## src/rtl/kaipokrandt_isa_pkg.sv

```systemverilog
// -----------------------------------------------------------------------------
// kaipokrandt_isa_pkg
// Shared ISA definitions for the execution datapath and its sequencers:
//   - instruction width and fixed IR field bit positions
//   - instruction class codes (IR[15:12])
//   - ALU operation codes (IR[11:8] for ALU classes)
//   - helper to extract the class field from an instruction word
// No ports; imported with `import kaipokrandt_isa_pkg::*;`.
// -----------------------------------------------------------------------------
package kaipokrandt_isa_pkg;

  localparam int ISA_IW = 16;

  // IR field positions: [15:12] class, [11:8] alu_op, [7:4] dst, [3:0] src
  localparam int IR_CLS_MSB = 15;
  localparam int IR_CLS_LSB = 12;
  localparam int IR_OP_MSB  = 11;
  localparam int IR_OP_LSB  = 8;
  localparam int IR_DST_MSB = 7;
  localparam int IR_DST_LSB = 4;
  localparam int IR_SRC_MSB = 3;
  localparam int IR_SRC_LSB = 0;

  // Instruction class codes
  localparam logic [3:0] CLS_NOP     = 4'h0;
  localparam logic [3:0] CLS_ALU_REG = 4'h1;
  localparam logic [3:0] CLS_ALU_IMM = 4'h2;
  localparam logic [3:0] CLS_LOAD    = 4'h3;
  localparam logic [3:0] CLS_STORE   = 4'h4;
  localparam logic [3:0] CLS_JMP     = 4'h5;
  localparam logic [3:0] CLS_HALT    = 4'hF;

  // ALU operation codes carried in the alu_op field
  typedef enum logic [3:0] {
    ALU_ADD = 4'h0,
    ALU_SUB = 4'h1,
    ALU_AND = 4'h2,
    ALU_OR  = 4'h3,
    ALU_XOR = 4'h4,
    ALU_NOT = 4'h5,
    ALU_SHL = 4'h6,
    ALU_SHR = 4'h7,
    ALU_MOV = 4'h8,
    ALU_CMP = 4'h9,
    ALU_INC = 4'hA,
    ALU_DEC = 4'hB
  } alu_op_e;

  function automatic logic [3:0] ir_class(input logic [ISA_IW-1:0] ir);
    return ir[IR_CLS_MSB:IR_CLS_LSB];
  endfunction

endpackage

```

## src/rtl/kaipokrandt_fsm_fetch_dispatch_class_decode.sv

```systemverilog
// -----------------------------------------------------------------------------
// kaipokrandt_class_decode
// Purely combinational decode of a 4-bit instruction class into one-hot
// dispatch strobes plus NOP / HALT / illegal flags. Exactly one output is
// high for any input value.
// Ports:
//   cls_i       in  4  instruction class
//   alu_reg_o   out 1  class ALU register
//   alu_imm_o   out 1  class ALU immediate
//   mem_o       out 1  class LOAD or STORE
//   jmp_o       out 1  class JMP
//   nop_o       out 1  class NOP
//   halt_o      out 1  class HALT
//   illegal_o   out 1  any unassigned class
// -----------------------------------------------------------------------------
module kaipokrandt_class_decode
  import kaipokrandt_isa_pkg::*;
(
  input  logic [3:0] cls_i,
  output logic       alu_reg_o,
  output logic       alu_imm_o,
  output logic       mem_o,
  output logic       jmp_o,
  output logic       nop_o,
  output logic       halt_o,
  output logic       illegal_o
);

  always_comb begin
    // NOTE: every output gets a default before the case so no path can infer a latch.
    alu_reg_o = 1'b0;
    alu_imm_o = 1'b0;
    mem_o     = 1'b0;
    jmp_o     = 1'b0;
    nop_o     = 1'b0;
    halt_o    = 1'b0;
    illegal_o = 1'b0;
    case (cls_i)
      CLS_NOP:             nop_o     = 1'b1;
      CLS_ALU_REG:         alu_reg_o = 1'b1;
      CLS_ALU_IMM:         alu_imm_o = 1'b1;
      CLS_LOAD, CLS_STORE: mem_o     = 1'b1;
      CLS_JMP:             jmp_o     = 1'b1;
      CLS_HALT:            halt_o    = 1'b1;
      default:             illegal_o = 1'b1;
    endcase
  end

endmodule

```

## src/rtl/kaipokrandt_fsm_fetch_dispatch.sv

```systemverilog
// -----------------------------------------------------------------------------
// kaipokrandt_fsm_fetch_dispatch
// Upstream sequencer for the execution FSMs. Fetches one instruction word over
// the shared bus, latches it, decodes its class, issues a one-cycle start pulse
// with stable class strobes, and waits for the execution FSM's done pulse.
// Owns PC increment, HALT and error (illegal class, memory or execution timeout).
// Ports:
//   clk          in   1   clock, rising edge
//   reset        in   1   asynchronous, active-low
//   run          in   1   level; enables fetching from idle
//   instr_in     in   IW  MDR contents, valid when mem_ready is seen
//   mem_ready    in   1   memory read complete
//   exec_done    in   1   OR of all execution-FSM done pulses
//   pc_out_en    out  1   PC drives bus (only bus driver asserted here)
//   mar_ld       out  1   MAR loads from bus
//   mem_rd       out  1   memory read request, held while waiting
//   ir_ld        out  1   IR loads instr_in
//   pc_inc       out  1   PC += 1
//   start        out  1   one-cycle dispatch pulse
//   dec_alu_reg  out  1   class ALU register strobe
//   dec_alu_imm  out  1   class ALU immediate strobe
//   dec_mem      out  1   class LOAD/STORE strobe
//   dec_jmp      out  1   class JMP strobe
//   alu_op_out   out  4   registered alu_op field
//   dst_sel      out  4   registered dst field
//   src_sel      out  4   registered src field
//   busy         out  1   high except in idle, halt, error
//   halted       out  1   high in halt
//   err          out  1   high in error
// -----------------------------------------------------------------------------
module kaipokrandt_fsm_fetch_dispatch
  import kaipokrandt_isa_pkg::*;
#(
  parameter int IW           = ISA_IW,
  parameter int MEM_TIMEOUT  = 15,
  parameter int EXEC_TIMEOUT = 63
) (
  input  logic          clk,
  input  logic          reset,
  input  logic          run,
  input  logic [IW-1:0] instr_in,
  input  logic          mem_ready,
  input  logic          exec_done,
  output logic          pc_out_en,
  output logic          mar_ld,
  output logic          mem_rd,
  output logic          ir_ld,
  output logic          pc_inc,
  output logic          start,
  output logic          dec_alu_reg,
  output logic          dec_alu_imm,
  output logic          dec_mem,
  output logic          dec_jmp,
  output logic [3:0]    alu_op_out,
  output logic [3:0]    dst_sel,
  output logic [3:0]    src_sel,
  output logic          busy,
  output logic          halted,
  output logic          err
);

  typedef enum logic [3:0] {
    S_IDLE   = 4'd0,
    S_FADDR  = 4'd1,
    S_FWAIT  = 4'd2,
    S_FLATCH = 4'd3,
    S_DEC    = 4'd4,
    S_DISP   = 4'd5,
    S_WAIT   = 4'd6,
    S_HALT   = 4'd7,
    S_ERR    = 4'd8
  } state_e;

  // The wait counter reads 0 on the first cycle of a wait state, so the last
  // cycle allowed without the awaited event has count TIMEOUT-1.
  localparam logic [7:0] MEM_LIM  = 8'(MEM_TIMEOUT - 1);
  localparam logic [7:0] EXEC_LIM = 8'(EXEC_TIMEOUT - 1);

  state_e     state_q, state_d;
  logic [7:0] cnt_q, cnt_d;
  logic [3:0] cls_q, alu_op_q, dst_q, src_q;

  logic cd_alu_reg, cd_alu_imm, cd_mem, cd_jmp, cd_nop, cd_halt, cd_illegal;
  logic strobe_window;

  kaipokrandt_class_decode u_class_decode (
    .cls_i     (cls_q),
    .alu_reg_o (cd_alu_reg),
    .alu_imm_o (cd_alu_imm),
    .mem_o     (cd_mem),
    .jmp_o     (cd_jmp),
    .nop_o     (cd_nop),
    .halt_o    (cd_halt),
    .illegal_o (cd_illegal)
  );

  always_ff @(posedge clk or negedge reset) begin
    if (!reset) begin
      state_q  <= S_IDLE;
      cnt_q    <= '0;
      // NOTE: decode registers are reset so the field outputs read 0, not X, out of reset.
      cls_q    <= '0;
      alu_op_q <= '0;
      dst_q    <= '0;
      src_q    <= '0;
    end else begin
      // NOTE: non-blocking assignments so every register samples pre-edge values.
      state_q <= state_d;
      cnt_q   <= cnt_d;
      if (state_q == S_FLATCH) begin
        cls_q    <= ir_class(instr_in[ISA_IW-1:0]);
        alu_op_q <= instr_in[IR_OP_MSB:IR_OP_LSB];
        dst_q    <= instr_in[IR_DST_MSB:IR_DST_LSB];
        src_q    <= instr_in[IR_SRC_MSB:IR_SRC_LSB];
      end
    end
  end

  // Next state and Moore outputs
  always_comb begin
    state_d   = state_q;
    pc_out_en = 1'b0;
    mar_ld    = 1'b0;
    mem_rd    = 1'b0;
    ir_ld     = 1'b0;
    pc_inc    = 1'b0;
    start     = 1'b0;
    halted    = 1'b0;
    err       = 1'b0;
    case (state_q)
      S_IDLE: begin
        if (run) state_d = S_FADDR;
      end
      S_FADDR: begin
        pc_out_en = 1'b1;
        mar_ld    = 1'b1;
        state_d   = S_FWAIT;
      end
      S_FWAIT: begin
        mem_rd = 1'b1;
        // A ready on the final allowed cycle still wins over the timeout.
        if (mem_ready)              state_d = S_FLATCH;
        else if (cnt_q >= MEM_LIM)  state_d = S_ERR;
      end
      S_FLATCH: begin
        ir_ld   = 1'b1;
        state_d = S_DEC;
      end
      S_DEC: begin
        pc_inc = 1'b1;
        if (cd_nop)          state_d = S_IDLE;
        else if (cd_halt)    state_d = S_HALT;
        else if (cd_illegal) state_d = S_ERR;
        else                 state_d = S_DISP;
      end
      S_DISP: begin
        start   = 1'b1;
        state_d = S_WAIT;
      end
      S_WAIT: begin
        if (exec_done)              state_d = S_IDLE;
        else if (cnt_q >= EXEC_LIM) state_d = S_ERR;
      end
      S_HALT:  halted = 1'b1;
      S_ERR:   err    = 1'b1;
      default: state_d = S_ERR;
    endcase
  end

  // Wait counter: cleared on every state change (hence on entry to both wait
  // states), otherwise counts up and saturates.
  always_comb begin
    cnt_d = cnt_q;
    if (state_d != state_q)  cnt_d = '0;
    else if (cnt_q != 8'hFF) cnt_d = cnt_q + 8'd1;
  end

  assign busy = (state_q != S_IDLE) && (state_q != S_HALT) && (state_q != S_ERR);

  // Strobes only show while the execution FSM owns the instruction.
  assign strobe_window = (state_q == S_DISP) || (state_q == S_WAIT);
  assign dec_alu_reg   = strobe_window & cd_alu_reg;
  assign dec_alu_imm   = strobe_window & cd_alu_imm;
  assign dec_mem       = strobe_window & cd_mem;
  assign dec_jmp       = strobe_window & cd_jmp;

  assign alu_op_out = alu_op_q;
  assign dst_sel    = dst_q;
  assign src_sel    = src_q;

endmodule

```

## config.mk

```make
export PLATFORM = asap7
export DESIGN_NAME = kaipokrandt_fsm_fetch_dispatch
export DESIGN_NICKNAME = d
export VERILOG_FILES = /design/src/rtl/kaipokrandt_isa_pkg.sv /design/src/rtl/kaipokrandt_fsm_fetch_dispatch_class_decode.sv /design/src/rtl/kaipokrandt_fsm_fetch_dispatch.sv
export SDC_FILE = /design/constraint.sdc
export NUM_CORES = 1
export LEC_CHECK = 0
export ABC_AREA = 1
export BUFFER_PORTS_ARGS = -buffer_cell BUFx2_ASAP7_75t_R
export CAP_MARGIN = 10
export CORE_ASPECT_RATIO = 1.25
export CORE_MARGIN = 1.2
export CORE_UTILIZATION = 50
export CORNER = TC
export DETAILED_ROUTE_END_ITERATION = 10
export GPL_ROUTABILITY_DRIVEN = 0
export PLACE_DENSITY = 0.84
export SLEW_MARGIN = 20
export SYNTH_ARGS = -nofsm -noshare
export SYNTH_HDL_FRONTEND = slang
export SYNTH_SLANG_ARGS = --single-unit
```

## constraint.sdc

```tcl
# times in ps, capacitances in fF
create_clock -name clk -period 630 [get_ports clk]
set_input_delay 94.5 -clock clk [delete_from_list [all_inputs] [get_ports clk]]
set_output_delay 94.5 -clock clk [all_outputs]
set_load 3 [all_outputs]
```

==> metrics, run 1 <==
CORE AREA=around 53 µm²; Hold Path Class=in2async; largest net degree at the start of global routing=29; cts hold-fix bufs=0; Antenna Nets Post-Route=0; final critical-path share of the clock period=64.7%; Top-Level Pins=46; area of the multi-input gates=14.4 µm²; Final #Nets=304; first-pass GRT wire length=821 µm; drt first pass iters=2; Yosys reg bits=28; vias in the first global route=between 1.5k and 2k; DP HPWL=386 µm; Root Buffer=BUFx2; Resized cells post-CTS=0; Max Slew Vio Count=0; setup slack after layout=222 ps; Routed WL=484 µm; fill count=306; row cnt=30; drt first-iter violations=38; crit path launch type=register; Setup Skew=6.37 ps; setup TNS=0 ps; final hold vios=0; yosys warns=1; layout cell share with drive strength beyond 1=29.1%; Setup Viol. Count Final=0; Lkg Pwr=approximately 29 nW; via count=1,952; FF-to-FF setup slack=303 ps; wl on M2=168 µm; Tmin final=between 400 and 500 ps; CTS clock-pin slew for the worst setup and hold paths=49 ps; gr ovfl total=0; Cells after Synth=212; pre-CTS setup slack=290 ps; # Max-Cap Violations=0; worst r2r dst=cnt_q[3]; Worst slew margin=61.9%; CTS Buf Count=3; M4 routed WL=36 µm; DR WL/cell=1.42 µm; Post-route DRC=0; Die X=9.03 µm; Peak VDD IR=0.719 mV; Starting Density=around half; Critical Path Fanout Max=5; status=completed; Clk Latency, worst-skew pair=54 ps; n_diodes=0; RSZ-0062 raised after global routing=no; WL M3=~250 µm; worst setup path category=reg2out; average cell area after synthesis=between 0.1 and 0.15 µm²; Pwr Density=1730 nW/µm²; CTS sink cnt=28; mapped cell area=between 20 and 30 µm²; register area share after synthesis=38.7%; post-CTS setup buffer count=0; Worst Path Required=approximately 540 ps; reg2reg start=state_q[1]; Die Height=about 11 µm; Arr. time, crit path=between 300 and 400 ps; Max clock buf depth=2; H-tree depth=1; top achievable clock speed=2450 MHz; die area=about 96 µm²; Port Buffers=45; Worst Tran Pin Value=122 ps; Vias/cell=5.71; worst reg2reg path depth=8; TritonCTS clock tree=done; Total Routing Usage GR=6.51%; register area=10.6 µm²; area delta synth->final=21.9%; Worst Setup End Kind=output port; Distinct cells, synth=28
## cells in the mapped netlist
library cell  number  share of area (%)
NOR2x1            16                5.1
OA211x2            1               0.43
AO21x1            21                6.7
OR2x2              2               0.64
AOI211x1           1               0.64
AND4x1             2               0.74
TIEHIx1            1               0.16
NAND2x1           16                5.1
NAND3x2            1                1.1
INVx1             39                6.2
OR4x1              1               0.37
INVx4              1               0.32
AND2x4             1               0.53
BUFx2              4                1.1
OA21x2             4                1.5
DFFASRHQNx1       28                 39
NOR2x2             5                2.7
AND2x2             9                2.9
NAND3x1            3                1.8
XOR2x2             3                1.8
BUFx3              1               0.32
NOR3x1             8                4.7
AOI21x1            6                2.6
BUFx4f             1               0.43
NAND2x2            5                2.7
INVx3              1               0.27
OAI21x1            9                3.8
AND3x1            22                7.0
## flip-flops by register name, summed over array words and instances (netlist names)
register    count
alu_op_out      4
cnt_q           8
src_sel         4
dst_sel         4
state_q         4
cls_q           4
## cells by family (layout without fill, tap and decap cells)
family	count (synthesis)	in the layout	share of synthesized area [%]
AOI/OAI and AO/OA	42	42	15.6
xor gates and xnor gates	3	3	1.75
buffers and inverters	47	90	8.61
DFF	28	28	38.7
other	1	28	0.159
and+or+nand+nor	91	91	35.2
## report_power, final
group | internal [mW] | total, mW | switching [mW] | leakage [nW]
Clock | 0.00567 | 0.0217 | 0.0160 | 0.281
Sequential | 0.0316 | 0.0316 | 0 | 4.35
Combinational | 0.00172 | 0.00461 | 0.00287 | 24.1
## per-layer routing
layer  vias to the layer above  global-route usage, %  part of all wire (%)
M4                          30                   1.70                   7.4
M5                           0                   2.90                   6.8
M7                           -                      0                     0
M3                          95                   14.2                    51
M2                        1045                   12.8                    35
M6                           0                      0                     0
M1                         782                      -                     -
## how the worst max path moves through the flow
stage | start | endpoint | slack (ps)
floorplan | state_q[3] | dec_alu_imm | 297
global placement | state_q[3] | dec_alu_imm | 293
detailed placement | state_q[3] | dec_alu_imm | 290
CTS | state_q[3] | dec_alu_imm | 222
global route | state_q[3] | dec_alu_reg | 210
finish | state_q[3] | dec_alu_imm | 222
## placed cells by master (no fill, tap or decap), types with 2 or more instances in the layout
cell type    instances
AND2x2               9
AND3x1              22
AND4x1               2
AO21x1              21
AOI21x1              6
BUFx2               48
DFFASRHQNx1         28
INVx1               39
INVx3                2
NAND2x1             16
NAND2x2              5
NAND3x1              3
NOR2x1              16
NOR2x2               5
NOR3x1               8
OA21x2               4
OAI21x1              9
OR2x2                2
TIEHIx1             28
XOR2x2               3
## stage by stage
stage	area (µm²)	util [%]	hold WS, ps	power, mW	instances
5_1_grt	33.4	63.2	49.8	0.0603	342
6_report	33.4	63.2	49.6	0.0579	342
3_5_place_dp	33.2	62.6	69.8	0.0375	338
4_1_cts	33.4	63.2	52.9	0.0583	342
2_1_floorplan	28.6	-	73.3	0.0343	239
3_3_place_gp	33.2	62.6	69.5	0.0374	338
## worst max-delay path, cell delays in order, from the launching register on
cell and delay, ps:
DFFASRHQNx1 87, INVx4 18, NOR2x2 24, AND3x1 34
AO21x1 24, AND2x2 25, AND3x1 23, BUFx2 23
## cell type report
type                       instances  area share, %
inverter                          41           5.58
tie                               28           3.66
clock buffer                       3          0.654
multi-input combinational        136           43.1
clock inverter                     1          0.218
sequential                        28           31.7
tap                               60           5.23
timing repair buffer              45           9.81
(Power assumes the default switching activity.)
==> run 2: changes to the inputs <==
--- a/config.mk
+++ b/config.mk
@@ -5,16 +5,16 @@
 export SDC_FILE = /design/constraint.sdc
 export NUM_CORES = 1
 export LEC_CHECK = 0
-export ABC_AREA = 1
+export ABC_AREA = 0
 export BUFFER_PORTS_ARGS = -buffer_cell BUFx2_ASAP7_75t_R
 export CAP_MARGIN = 10
 export CORE_ASPECT_RATIO = 1.25
 export CORE_MARGIN = 1.2
-export CORE_UTILIZATION = 50
+export CORE_UTILIZATION = 49
 export CORNER = TC
 export DETAILED_ROUTE_END_ITERATION = 10
 export GPL_ROUTABILITY_DRIVEN = 0
-export PLACE_DENSITY = 0.84
+export PLACE_DENSITY = 0.87
 export SLEW_MARGIN = 20
 export SYNTH_ARGS = -nofsm -noshare
 export SYNTH_HDL_FRONTEND = slang
==> constraint.sdc (replaced) <==
# times in ps, capacitances in fF
create_clock -name clk -period 330 [get_ports clk]
set_input_delay 49.5 -clock clk [delete_from_list [all_inputs] [get_ports clk]]
set_output_delay 49.5 -clock clk [all_outputs]
set_load 3 [all_outputs]
==> metrics, run 2 <==
status=finished with violations (was completed); failing checks=negative setup slack; Die X=8.73 µm (was 9.03 µm); crit path launch type=register (unchanged); Antenna Nets Post-Route=0 (unchanged); final critical-path share of the clock period=101%; Starting Density=51.8% (about the same); setup slack after layout=-3.79 ps (was 222 ps); drt first-iter violations=51 (was 38); layout cell share with drive strength beyond 1=38.0% (was 29.1%); Die Height=10.3 µm (was 10.7 µm); # Max-Cap Violations=0 (unchanged); Top-Level Pins=46 (unchanged); n_diodes=0 (unchanged); WP buf/inv=2 (unchanged); top area cells in the synthesized netlist=DFFASRHQNx1, AND3x1, AO21x1, INVx1, AND4x1 (was DFFASRHQNx1, AND3x1, AO21x1, INVx1, NAND2x1); Post-route DRC=0 (unchanged); placed cell count=317 (was 338); CP max stage delay=79 ps (was 87 ps); DP HPWL=406 µm (was 386 µm); Setup Viol. Count Final=3 (was 0); H-tree depth=1 (unchanged); vias in the first global route=1,957 (was 1,950); via count=2,018 (was 1,952); CTS Buf Count=3 (unchanged); top-count cell post-synth=AND3x1 (was INVx1); Peak VDD IR=1.52 mV (was 0.719 mV); Hold Path Class=in2async (unchanged); RSZ-0062 raised after global routing=yes (was no); mapped cell area=24.6 µm² (was 27.4 µm²); Worst slew margin=60.7% (was 61.9%); yosys warns=1 (unchanged); most frequent cells in the layout=BUFx2, AND3x1, DFFASRHQNx1, TIEHIx1, BUFx3 (was BUFx2, INVx1, DFFASRHQNx1, TIEHIx1, AND3x1); Critical Path Fanout Max=4 (was 5); Largest Register=cnt_q (unchanged); Worst Setup End Kind=output port (unchanged); area delta synth->final=32.5% (was 21.9%); worst setup path category=reg2out (unchanged); CTS clock-pin slew for the worst setup and hold paths=49 ps (about the same); Worst Tran Pin Value=126 ps (was 122 ps); Cell Chain, Critical Path=BUFx3, XOR2x2, AND4x2, AND4x1, BUFx3 (was INVx4, NOR2x2, AND3x1, AO21x1, AND2x2, AND3x1, BUFx2); Root Buffer=BUFx2 (unchanged); Yosys reg bits=28 (unchanged); Commonest cells post-synth=AND3x1, DFFASRHQNx1, INVx1 (was INVx1, DFFASRHQNx1, AND3x1); Max Slew Vio Count=0 (unchanged); Worst Path Required=281 ps (was 536 ps); CORE AREA=47.4 µm² (was 52.9 µm²); TritonCTS clock tree=done (unchanged); Max clock buf depth=2 (unchanged); first-pass GRT wire length=879 µm (was 821 µm); Distinct cells, synth=32 (was 28); Routed WL=521 µm (was 484 µm); ys async rst share=100% (unchanged); CTS sink cnt=28 (unchanged); Final #Nets=293 (was 304); Hold WS=5.07 ps (was 49.6 ps); Crit path max-delay family=flip-flops (was simple AND/OR/NAND/NOR gates); cts hold-fix bufs=0 (unchanged); Total Routing Usage GR=7.38% (was 6.51%); CP max-delay cell=DFFASRHQNx1 (unchanged); Cells after Synth=180 (was 212); largest net degree at the start of global routing=29 (unchanged); Setup Skew=6.26 ps (was 6.37 ps); max reg flops=8 (unchanged); Lkg Pwr=31.4 nW (was 28.7 nW); commonest non-fill, non-tap cell in the layout=BUFx2 (unchanged); final hold vios=0 (unchanged); Most used DFF post-synth=DFFASRHQNx1 (unchanged); gr ovfl total=0 (unchanged); pre-CTS setup slack=7.70 ps (was 290 ps); Arr. time, crit path=284 ps (was 313 ps); top cell type's share of synthesized area=43.2% (was 38.7%); die area=90.1 µm² (was 96.4 µm²); Finished Layout Cells=327 (was 342); register area share after synthesis=43.2% (was 38.7%); drt first pass iters=3 (was 2); most used cell, CP=BUFx3 (was AND3x1); Vias/cell=6.17 (was 5.71); Clk Latency, worst-skew pair=53 ps (was 54 ps); Yosys top cell by area=DFFASRHQNx1 (unchanged); top achievable clock speed=3000 MHz; Tmin final=334 ps; average cell area after synthesis=0.136 µm² (was 0.129 µm²); Pwr Density=3320 nW/µm² (was 1730 nW/µm²); DR WL/cell=1.59 µm (was 1.42 µm); Port Buffers=45 (unchanged); row cnt=28 (was 30)
==> run 2: cell types whose count changed after synthesis, moves of 4 or more <==
cell     change
AND3x1       +8
AND4x1       +6
AOI21x1      -4
INVx1       -14
NAND2x1      -8
NAND2x2      -5
NOR2x1      -12
NOR2x2       -5
NOR3x1       -8
OAI21x1      -5
OR3x1        +6
==> run 2: path summary, 6_finish.rpt <==
kind,startpoint,endpoint,slack (ps),cells after the start
max in group asynchronous,reset,alu_op_out[3],291,1
worst min register to register,src_sel[3],src_sel[3],68,2
worst max register to register,state_q[0],cnt_q[2],10,7
min in group clk,instr_in[0],src_sel[0],9,2
worst min-delay path,reset,src_sel[1],5,1
worst max-delay path,state_q[0],dec_alu_imm,-4,5
==> run 2: cell type report <==
class	instances	area (µm²)
clock inverter	1	0.0729
timing repair buffer	70	5.64
tie	28	1.22
fill	245	14.8
sequential	28	10.6
inverter	25	1.11
multi-input combinational	116	12.0
clock buffer	3	0.219
tap	56	1.63
==> run 2: power by group <==
| part | internal [mW] | total, mW | leakage [nW] | switching (mW) |
|---|---|---|---|---|
| Clock | 0.0108 | 0.0414 | 0.281 | 0.0306 |
| Sequential | 0.0580 | 0.0580 | 4.21 | 0 |
| Combinational | 0.00325 | 0.00871 | 26.9 | 0.00543 |
| Total | 0.0721 | 0.108 | 31.4 | 0.0360 |
==> run 2: what timing repair did <==
| item | in CTS | in global routing |
|---|---|---|
| pin swaps | 3 | 3 |
| setup buffers | 6 | 0 |
| setup endpoints to repair | 5 | 9 |
| resized for setup | 4 | 8 |
==> run 2: kinds of logic (layout without fill, tap and decap cells) <==
group | count (synthesis) | after routing | synth area share (%)
simple gates | 74 | 74 | 28.6
compound gates | 37 | 37 | 16.3
buf+inv | 35 | 99 | 8.37
flops | 28 | 28 | 43.2
xor+xnor | 5 | 5 | 3.27
other cells | 1 | 28 | 0.178
==> run 2: through the flow <==
step	TNS [ps]	utilization, %	instance area, µm²	total power, mW
2_1_floorplan	0	-	25.7	0.0629
3_3_place_gp	0	66.2	31.3	0.0689
3_5_place_dp	0	66.2	31.3	0.0689
4_1_cts	-0.596	68.1	32.2	0.108
5_1_grt	-41.3	68.7	32.5	0.112
6_report	-9.74	68.7	32.5	0.108
==> run 2: metal layers <==
| metal | vias to the layer above | wire length [µm] | global-route usage [%] |
|---|---|---|---|
| M5 | 2 | 44 | 4.07 |
| M3 | 139 | 268 | 15.8 |
| M7 | - | 0 | 0 |
| M1 | 778 | - | - |
| M6 | 0 | 0 | 0 |
| M4 | 40 | 45 | 1.09 |
| M2 | 1059 | 162 | 14.8 |
==> run 3: changes to the inputs <==
--- a/config.mk
+++ b/config.mk
@@ -15,6 +15,7 @@
 export DETAILED_ROUTE_END_ITERATION = 10
 export GPL_ROUTABILITY_DRIVEN = 0
 export PLACE_DENSITY = 0.87
+export SKIP_CTS_REPAIR_TIMING = 1
 export SLEW_MARGIN = 20
 export SYNTH_ARGS = -nofsm -noshare
 export SYNTH_HDL_FRONTEND = slang
==> metrics, run 3 (synthesized netlist as in run 2, its figures left out) <==
DR WL/cell=1.60 µm (was 1.59 µm); Clk Latency, worst-skew pair=53 ps (about the same); Finished Cell Area=32.8 µm² (was 32.5 µm²); Hold Path Class=in2async (unchanged); Tmin final=336 ps (was 334 ps); Top-Level Pins=46 (unchanged); failing checks=negative setup slack (unchanged); status=finished with violations (unchanged); Worst Path Required=281 ps (about the same); worst setup path category=reg2out (unchanged); reg2reg start=state_q[2] (was state_q[0]); Worst Setup End Kind=output port (unchanged); Setup Viol. Count Final=4 (was 3); setup slack after layout=-6.24 ps (was -3.79 ps); Max clock buf depth=2 (unchanged); final critical-path share of the clock period=102% (was 101%); most frequent cells in the layout=BUFx2, AND3x1, BUFx3 (was BUFx2, AND3x1, DFFASRHQNx1, TIEHIx1, BUFx3); largest net degree at the start of global routing=29 (unchanged); final core utilization=69.3% (was 68.7%); CTS Buf Count=3 (unchanged); TritonCTS clock tree=done (unchanged); CP max-delay cell=DFFASRHQNx1 (unchanged); Largest Register=cnt_q (unchanged); n_diodes=0 (unchanged); Worst slew margin=60.8% (was 60.7%); Finished Layout Cells=329 (was 327); Pwr Density=3300 nW/µm² (was 3320 nW/µm²); max reg flops=8 (unchanged); drt first pass iters=2 (was 3); Design Power=0.108 mW (about the same); Routed WL=528 µm (was 521 µm); # Max-Cap Violations=0 (unchanged); crit path launch type=register (unchanged); Lkg Pwr=31.8 nW (was 31.4 nW); placed cell count=317 (unchanged); CP max stage delay=80 ps (was 79 ps); vias in the first global route=1,930 (was 1,957); Die Height=10.3 µm (unchanged); fill count=236 (was 245); Cell Chain, Critical Path=BUFx3, XOR2x2, AND4x2, AND4x1, BUFx3 (unchanged); Die X=8.73 µm (unchanged); H-tree depth=1 (unchanged); top achievable clock speed=2970 MHz (was 3000 MHz); final hold vios=0 (unchanged); layout cell share with drive strength beyond 1=38.5% (was 38.0%); Port Buffers=45 (unchanged); via count=2,017 (was 2,018); die area=90.1 µm² (unchanged); row cnt=28 (unchanged); Peak VDD IR=1.53 mV (was 1.52 mV); RSZ-0062 raised after global routing=yes (unchanged); CTS sink cnt=28 (unchanged); Worst Tran Pin Value=125 ps (was 126 ps); Max Slew Vio Count=0 (unchanged); Root Buffer=BUFx2 (unchanged); area delta synth->final=33.7% (was 32.5%); Setup Skew=5.50 ps (was 6.26 ps); cell area after placement=31.3 µm² (unchanged); Hold WS=5.31 ps (was 5.07 ps); pre-CTS setup slack=7.70 ps (unchanged); Antenna Nets Post-Route=0 (unchanged); DP HPWL=406 µm (unchanged); drt first-iter violations=36 (was 51); CTS clock-pin slew for the worst setup and hold paths=49 ps (about the same); worst r2r dst=cnt_q[2] (unchanged); commonest non-fill, non-tap cell in the layout=BUFx2 (unchanged); Total Routing Usage GR=7.24% (was 7.38%); setup TNS=-18.3 ps (was -9.74 ps); Arr. time, crit path=287 ps (was 284 ps); FF-to-FF setup slack=7 ps (was 10 ps); Critical Path Fanout Max=4 (unchanged); CORE AREA=47.4 µm² (unchanged); Final #Nets=295 (was 293); gr ovfl total=0 (unchanged); Starting Density=51.8% (unchanged); Post-route DRC=0 (unchanged); Vias/cell=6.13 (was 6.17); most used cell, CP=BUFx3 (unchanged); first-pass GRT wire length=863 µm (was 879 µm); worst reg2reg path depth=7 (unchanged)
==> run 3: area by class of cell <==
type                       count  area [µm²]  share of cell area (%)
clock buffer                   3       0.219                   0.666
clock inverter                 1      0.0729                   0.222
inverter                      25        1.11                    3.37
multi-input combinational    116        12.1                    37.0
sequential                    28        10.6                    32.3
tap                           56        1.63                    4.97
tie                           28        1.22                    3.73
timing repair buffer          72        5.82                    17.7
==> run 3: worst max-delay path by stage <==
stage	start	endpoint	slack, ps	cells after the start
3_3_place_gp	state_q[1]	cnt_q[2]	14	6
6_report	state_q[1]	dec_alu_imm	-6	5
3_5_place_dp	state_q[1]	cnt_q[2]	8	6
5_1_grt	state_q[1]	dec_alu_imm	-15	5
4_1_cts	state_q[1]	dec_jmp	-31	5
2_1_floorplan	cls_q[1]	cnt_q[2]	19	6
==> run 3: critical path: cells and delay by family, from the launching register on <==
| family | cells | cell delay, ps |
|---|---|---|
| flops | 1 | 80 |
| simple gates | 2 | 70 |
| xor+xnor | 1 | 32 |
| buf+inv | 2 | 50 |
==> run 3: metal layers <==
| layer | share of wire (%) | wire (µm) | track usage (%) |
|---|---|---|---|
| M5 | 8.3 | 44 | 4.16 |
| M2 | 33 | 172 | 14.5 |
| M6 | 0 | 0 | 0 |
| M4 | 7.8 | 41 | 1.09 |
| M7 | 0 | 0 | 0 |
| M3 | 51 | 269 | 15.4 |
==> run 3: power by group <==
group / internal (mW) / switching, mW
sequential: 0.0580 / 0
combinational: 0.00325 / 0.00545
clock: 0.0108 / 0.0308
total: 0.0721 / 0.0362
